File: config.mk
export PLATFORM = ihp-sg13g2
export DESIGN_NAME = dcache_direct_wb
export DESIGN_NICKNAME = d
export VERILOG_FILES = /design/src/rtl/dcache_direct_wb.sv
export SDC_FILE = /design/constraint.sdc
export NUM_CORES = 1
export LEC_CHECK = 0
export ABC_AREA = 1
export BUFFER_PORTS_ARGS = -buffer_cell sg13g2_buf_2
export CORE_ASPECT_RATIO = 1.75
export CORE_MARGIN = 22
export CORE_UTILIZATION = 60
export CTS_CLUSTER_SIZE = 7
export DETAILED_ROUTE_END_ITERATION = 8
export PLACE_DENSITY_LB_ADDON = 0.1
export SETUP_SLACK_MARGIN = 0.2
export SYNTH_ARGS = -nofsm -noshare
export SYNTH_HDL_FRONTEND = slang
export SYNTH_SLANG_ARGS = --single-unit
File: constraint.sdc
create_clock -name CLK -period 2 [get_ports CLK]
set_clock_uncertainty 0.1 [all_clocks]
set_input_delay 0.4 -clock CLK [delete_from_list [all_inputs] [get_ports CLK]]
set_output_delay 0.4 -clock CLK [all_outputs]
set_load 0.005 [all_outputs]
File: src/rtl/dcache_direct_wb.sv
// dcache_direct_wb: direct-mapped, write-back, write-allocate data cache.
// Geometry: 8 lines x 4 bytes, 8-bit byte address {tag[7:5], index[4:2], offset[1:0]}.
// A miss latches the block address, writes back a dirty victim if needed,
// then fetches the requested block; the held CPU request hits afterwards.
// Optional build macro DCACHE_STATS_EN adds saturating hit/miss counters.
module dcache_direct_wb (
    input  logic        CLK,
    input  logic        RESET,
    input  logic        read,
    input  logic        write,
    input  logic [7:0]  address,
    input  logic [7:0]  writedata,
    output logic [7:0]  readdata,
    output logic        busywait,
    output logic        mem_read,
    output logic        mem_write,
    output logic [5:0]  mem_address,
    output logic [31:0] mem_writedata,
    input  logic [31:0] mem_readdata,
    input  logic        mem_busywait
`ifdef DCACHE_STATS_EN
    ,
    output logic [15:0] hit_count,
    output logic [15:0] miss_count
`endif
);

    typedef enum logic [1:0] {
        IDLE,
        WRITEBACK,
        FETCH
    } state_t;

    state_t state, next_state;

    logic [31:0] data_arr [8];
    logic [2:0]  tag_arr  [8];
    logic [7:0]  valid_arr;
    logic [7:0]  dirty_arr;

    logic [5:0]  miss_blk;    // {tag,index} of the block being refilled
    logic [7:0]  readdata_q;  // last byte returned, held between read hits

    logic [2:0]  index;
    logic [1:0]  offset;
    logic [2:0]  miss_index;
    logic        req;
    logic        hit;
    logic        read_hit;
    logic        write_hit;
    logic        miss_start;
    logic        mem_done;
    logic [7:0]  sel_byte;

    assign index      = address[4:2];
    assign offset     = address[1:0];
    assign miss_index = miss_blk[2:0];
    assign req        = read | write;
    assign hit        = valid_arr[index] && (tag_arr[index] == address[7:5]);
    // A simultaneous read and write is a store.
    assign read_hit   = (state == IDLE) && read && !write && hit;
    assign write_hit  = (state == IDLE) && write && hit;
    assign miss_start = (state == IDLE) && req && !hit;
    assign mem_done   = !mem_busywait;
    assign sel_byte   = data_arr[index][{offset, 3'b000} +: 8];
    assign readdata   = read_hit ? sel_byte : readdata_q;

    // State register.
    // NOTE: sequential state uses non-blocking assignments so every flop samples pre-edge values.
    always_ff @(posedge CLK or posedge RESET) begin
        if (RESET) state <= IDLE;
        else       state <= next_state;
    end

    // Next-state and memory-handshake outputs.
    // NOTE: every output gets a default first so no path leaves a latch behind.
    always_comb begin
        next_state    = state;
        busywait      = 1'b0;
        mem_read      = 1'b0;
        mem_write     = 1'b0;
        mem_address   = miss_blk;
        mem_writedata = data_arr[miss_index];
        case (state)
            IDLE: begin
                if (miss_start) begin
                    busywait   = 1'b1;
                    next_state = (valid_arr[index] && dirty_arr[index]) ? WRITEBACK : FETCH;
                end
            end
            WRITEBACK: begin
                busywait    = 1'b1;
                mem_write   = 1'b1;
                mem_address = {tag_arr[miss_index], miss_index};
                if (mem_done) next_state = FETCH;
            end
            FETCH: begin
                busywait = 1'b1;
                mem_read = 1'b1;
                if (mem_done) next_state = IDLE;
            end
            default: next_state = IDLE;
        endcase
    end

    // Line status bits, refill address latch and held read data.
    always_ff @(posedge CLK or posedge RESET) begin
        if (RESET) begin
            valid_arr  <= '0;
            dirty_arr  <= '0;
            miss_blk   <= '0;
            readdata_q <= '0;
        end else begin
            if (miss_start) miss_blk <= address[7:2];
            if (read_hit)   readdata_q <= sel_byte;
            if (write_hit)  dirty_arr[index] <= 1'b1;
            if (state == FETCH && mem_done) begin
                valid_arr[miss_index] <= 1'b1;
                dirty_arr[miss_index] <= 1'b0;
            end
        end
    end

    // Data and tag arrays: store hits and block refills.
    // NOTE: the arrays carry no reset; valid bits alone decide whether their contents mean anything.
    always_ff @(posedge CLK) begin
        if (write_hit) data_arr[index][{offset, 3'b000} +: 8] <= writedata;
        if (state == FETCH && mem_done) begin
            data_arr[miss_index] <= mem_readdata;
            tag_arr[miss_index]  <= miss_blk[5:3];
        end
    end

`ifdef DCACHE_STATS_EN
    logic after_refill;  // the next IDLE cycle replays an access already counted as a miss

    // Saturating per-access hit/miss counters.
    always_ff @(posedge CLK or posedge RESET) begin
        if (RESET) begin
            hit_count    <= '0;
            miss_count   <= '0;
            after_refill <= 1'b0;
        end else begin
            if (state == FETCH && mem_done) after_refill <= 1'b1;
            else if (state == IDLE)         after_refill <= 1'b0;
            if (state == IDLE && req && !after_refill) begin
                if (hit) begin
                    if (hit_count != 16'hFFFF) hit_count <= hit_count + 16'd1;
                end else begin
                    if (miss_count != 16'hFFFF) miss_count <= miss_count + 16'd1;
                end
            end
        end
    end
`endif

endmodule
=== After elaboration in Yosys (flattened, before gate mapping) ===
Memory sizes are Yosys's and may differ from the RTL's.
Index checks and enable logic that the tools add are counted.

* Shifts and indexed selects: 3
* $lt $le $gt $ge: 4
* Add/sub/neg operators: 1
* Equality and inequality tests: 6
* Multiplexer cells: 28
* Bitwise operators: 5
* Reductions and logical operators: 19

{| class="wikitable"
|+ Operators with widths
! kind !! number
|-
| $mux 32 || 3
|-
| $reduce_or 32->1 || 1
|-
| $shift 8x7->32 const A || 1
|-
| $shiftx 32x6->8 || 1
|-
| $shiftx 8x7->32 || 1
|-
| $mux 8 || 3
|-
| $or 8x8->8 || 2
|-
| $logic_and 1x1->1 || 12
|-
| $mux 1 || 10
|-
| $and 8x8->8 || 1
|-
| $lt 3x4->1 const B || 2
|-
| $mux 2 || 4
|-
| $not 8->8 || 1
|-
| $neg 5->7 || 1
|-
| $bmux 1 s3 || 2
|-
| $demux 1 s3 || 2
|-
| $ge 3x1->1 const B || 2
|-
| $mux 6 || 1
|-
| $ne 2x2->1 const B || 3
|-
| $pmux 2 s3 || 1
|-
| $eq 3x3->1 || 1
|-
| $logic_not 1->1 || 3
|-
| $mux 3 || 1
|-
| $reduce_and 3->1 || 1
|-
| 6 further kinds || 6
|}

* Memories kept: 2
* Output and inout port bits: 49
* Flip-flop bits (word level): 32
* Input port bits: 53
* Bits in writable memories: 280
* Word-level logic and storage cells: 73

{| class="wikitable"
|+ Memory list
! name !! words !! width !! rd ports !! clocked after Yosys merged registers in !! write ports !! RTL line !! text
|-
| data_arr || 8 || 32 || 2 || 0 || 1 || 36 || <nowiki>logic [31:0] data_arr [8];</nowiki>
|-
| tag_arr || 8 || 3 || 2 || 0 || 1 || 37 || <nowiki>logic [2:0] tag_arr [8];</nowiki>
|}

=== Longest topological paths before layout ===
* Depth after elaboration: 8
* Mapped depth: 21
* Depth with buffers taken out: 16

=== Worst setup path after synthesis ===
No wires, ideal clock.

* Path kind: input to output
* Start point: input address[3]
* End point: output readdata[5]
* Arrival time: 1.492 ns
* Path slack: 0.008 ns
* Cell stages on the path: 17
* Buffers on the path: 4
* Cells stage by stage: buf_8 > nor2_2 > buf_8 > nand2_2 > inv_4 > nand2_2 > nand2_2 > nor2_2 > nand2_2 > nand2_1 > nor2_1 > nand2_1 > nor3_1 > buf_2 > buf_2 > nor2_1 > a21oi_1

* Cells in the longest elaborated chain, start to end: 5

{| class="wikitable"
|+ RTL lines
! what !! RTL line !! text
|-
| start: declaration || 11 || <nowiki>input logic [7:0] address,</nowiki>
|-
| branches (longest 4 deep; another with $mem_v2 8x32) || n/a ||
|-
| $mux 8 * || n/a ||
|-
| end: declaration || 13 || <nowiki>output logic [7:0] readdata,</nowiki>
|}

Mark *: on every way between the ends. The select of a mux whose other input is x is not followed.

=== Worst setup path after layout ===
* Start point: input address[3]
* End point: register readdata_q[6]

* Cells in the longest elaborated chain, start to end: 5

{| class="wikitable"
|+ RTL lines
! what !! RTL line !! text
|-
| branches (longest 4 deep; another with $mem_v2 8x32) || n/a ||
|-
| $mux 8 * || n/a ||
|-
| end signal: assignment || 115 || <nowiki>if (read_hit) readdata_q <= sel_byte;</nowiki>
|-
| end: declaration || 42 || <nowiki>logic [7:0] readdata_q;</nowiki>
|}

Marked as above.
A chain may end at the register's enable or synchronous reset.

==> impl_metrics.csv <==
group,metric,value,unit
yosys,yosysWarnings,1,
placed_design,place.gp.congestion,0.553,
yosys,syn_inst,2156,
die,tap-cell-count,0,
worst_setup_path,required,2.06,ns
drt,vias,20200,
worst_setup_path,critPathCaptureType,"flop",
worst_setup_path,cp-start-kind,"primary input",
layout,final_nets,2934,
clock_tree,cts.path.max_buffers,3,
die,die_h,351,µm
sta,fmax,0.419,GHz
drt,drtIter0Drc,2578,
clock_tree,clock_latency,0.29,ns
power_and_ir_drop,comb_power_share,0.310,
global_route,antenna_found_initial,0,
yosys,yosysTopAreaCellShare,0.473,
power_and_ir_drop,switching_power,8.45,mW
power_and_ir_drop,powerDensity,660,nW/µm²
yosys,synth_seq_cells,312,
sta,setup_tns,-14.03,ns
global_route,grt_usage,0.164,
yosys,ys_types,32,
sta,finalHoldViolCount,0,
clock_tree,clock-root-buffer,"buf_16",
clock_tree,cts_buffers,54,
placed_design,post-place-ws,-0.436,ns
drt,metal2_length,44800,µm
yosys,netlist_area,32300,µm²
die,core-area,53600,µm²
worst_setup_path,critPathKind,"primary input to flop",
yosys,synthTopCellsByArea,"dfrbpq_1 47%, nand2_1 14%, nand3_1 8.7%",
drt,drt_first_pass_iters,5,
drt,wirelength,102000,µm
clock_tree,htreeDepth,3,
die,num_rows,81,
sta,fin_hold_ws,0.200,ns
sta,drv_fanout,0,
die,die-width,220,µm
placed_design,dp_hpwl,71100,µm
job,cap_violations,0,
yosys,post-synth-top-area-cell,"dfrbpq_1",
layout,drive_above_1_share,0.253,
die,ioPinCount,102,
drt,drtAntennaViolNets,0,
power_and_ir_drop,pwr-share-seq,0.473,
sta,finalSetupViolations,252,
power_and_ir_drop,switching_share,0.293,
clock_tree,postCtsHoldBufs,0,
drt,routed_via_density,6.99,
die,initial_core_util,0.603,
drt,metal4_length,17400,µm
outcome,outcome,"finished, violations left",
sta,slew_violations,0,
worst_setup_path,r2r_cells,24,
yosys,avgSynthCellArea,15.0,µm²
drt,drc_errors,0,
power_and_ir_drop,p_int,20.4,mW
sta,rsz0062_at_grt,"true",
global_route,grt_max_degree,9,
power_and_ir_drop,ir_worst_vdd,18.0,mV
yosys,synth_flop_cell,"dfrbpq_1",
die,dieArea,77100,µm²
hold_path,hold_depth,2,
drt,route.metal3.wl,39300,µm
layout,n_antenna_cell,0,
sta,final.min_clock_period,2.39,ns
sta,fin_ws,-0.386,ns
sta,post-route-period-util,1.19,
outcome,violations,"setup timing",
hold_path,hp-class,"flop to flop",
global_route,grt_pass1_wl,141000,µm
layout,fin_area,43600,µm²
drt,wl_per_cell,35.5,µm
power_and_ir_drop,leakage,1060,nW
global_route,grt_pass1_vias,18300,
worst_setup_path,worstPathArrival,2.45,ns
global_route,grt_overflow_total,0,
placed_design,numPortBuffers,101,
layout,area_growth,35.0,%
sta,slew_headroom,0.718,
power_and_ir_drop,p_clk_frac,0.216,
yosys,ys_seq_area_frac,0.473,
clock_tree,clock-sinks,312,
sta,worst_pin_slew,0.707,ns
placed_design,place_area,36500,µm²
worst_setup_path,worst-path-max-fanout,6,
clock_tree,clk_pin_slew,0.03,ns
clock_tree,cts_tree,"done",
==> cell type report <==
type                    count  area, µm²
multi-input cells        1530      14100
inverters                  83        566
flip-flops and latches    312      15300
repair buffers            620       9030
fillers                  1963       9990
tie cells                 280       2030
clock buffers              58       2610
==> flip-flops by register name, indices dropped and copies added, names as in the netlist <==
signal and cells:
data_arr 256, dirty_arr 8, miss_blk 6, readdata_q 8, state 2, tag_arr 24, valid_arr 8
==> power groups by stage <==
stage	Sequential, mW	Clock [mW]	Combinational [mW]
after floorplan	12.8	0	4.23
after global placement	13.4	0	6.28
after detailed placement	13.5	0	6.43
after CTS	13.5	6.16	7.80
after global routing	13.8	6.44	9.52
final	13.6	6.23	8.95
==> cells by family (layout without fill, tap and decap cells) <==
family | count (synthesis) | in the layout | synth area share
flip-flops | 312 | 312 | 0.473
buffers and inverters | 313 | 761 | 0.115
AO/OA/AOI/OAI | 384 | 384 | 0.124
AND/OR/NAND/NOR | 1146 | 1146 | 0.288
other | 1 | 280 | 0.000224
==> timing repair <==
action,4_1_cts,5_1_grt
pin swaps,84,78
endpoints found under the setup margin,306,318
setup buffers,69,32
gates resized for setup,393,156
==> placed cells by master (no fill, tap or decap), types with 56 or more instances in the layout <==
cell type / instances
inv_1: 64
buf_1: 211
buf_16: 105
nand3_1: 311
nand2_1: 454
buf_8: 128
nor2_1: 56
a22oi_1: 260
buf_2: 197
dfrbpq_1: 309
nand2_2: 195
tiehi: 280
==> metal layers <==
metal   share of wire  global-route usage
Metal5         0.0071            0.000723
Metal4           0.17              0.0432
Metal3           0.38               0.225
Metal2           0.44               0.415
==> cell usage after synthesis, types with 6 or more instances <==
master / count
nand2_1: 638
dfrbpq_1: 312
nand3_1: 311
a22oi_1: 260
buf_1: 82
inv_1: 73
a21oi_1: 65
nor2_1: 65
buf_4: 62
nand4_1: 53
o21ai_1: 47
buf_2: 42
and2_1: 31
buf_8: 29
buf_16: 15
nand2_2: 11
nor2_2: 10
a221oi_1: 9
or2_1: 8
inv_4: 6
==> stage by stage <==
stage | instances | power [mW] | util
2_1_floorplan | 2435 | 17.1 | -
3_3_place_gp | 2724 | 19.7 | 0.681
3_5_place_dp | 2724 | 19.9 | 0.681
4_1_cts | 2851 | 27.5 | 0.787
5_1_grt | 2883 | 29.7 | 0.814
6_report | 2883 | 28.8 | 0.814
==> critical path: stages <==
cell and delay, ns:
buf_16 0.06, nand2_2 0.05, nor2b_2 0.07, buf_2 0.10
buf_8 0.08, buf_16 0.07, a22oi_1 0.09, nand4_1 0.30
buf_4 0.17, a22oi_1 0.12, and2_1 0.14, a21oi_2 0.07
buf_1 0.07, buf_1 0.06, buf_1 0.07, buf_2 0.07
buf_2 0.07, buf_1 0.06, buf_1 0.06, buf_1 0.06
buf_1 0.07, buf_1 0.07, buf_1 0.06
==> final timing paths <==
check	from	end	slack (ns)
max	address[3]	readdata_q[6]	-0.39
min	miss_blk[3]	miss_blk[3]	0.20
max reg2reg	tag_arr[6][0]	readdata_q[6]	-0.18
min reg2reg	miss_blk[3]	miss_blk[3]	0.20
max in group asynchronous	RESET	valid_arr[6]	0.92
min in group asynchronous	RESET	state[0]	0.41
(Power assumes the default switching activity.)
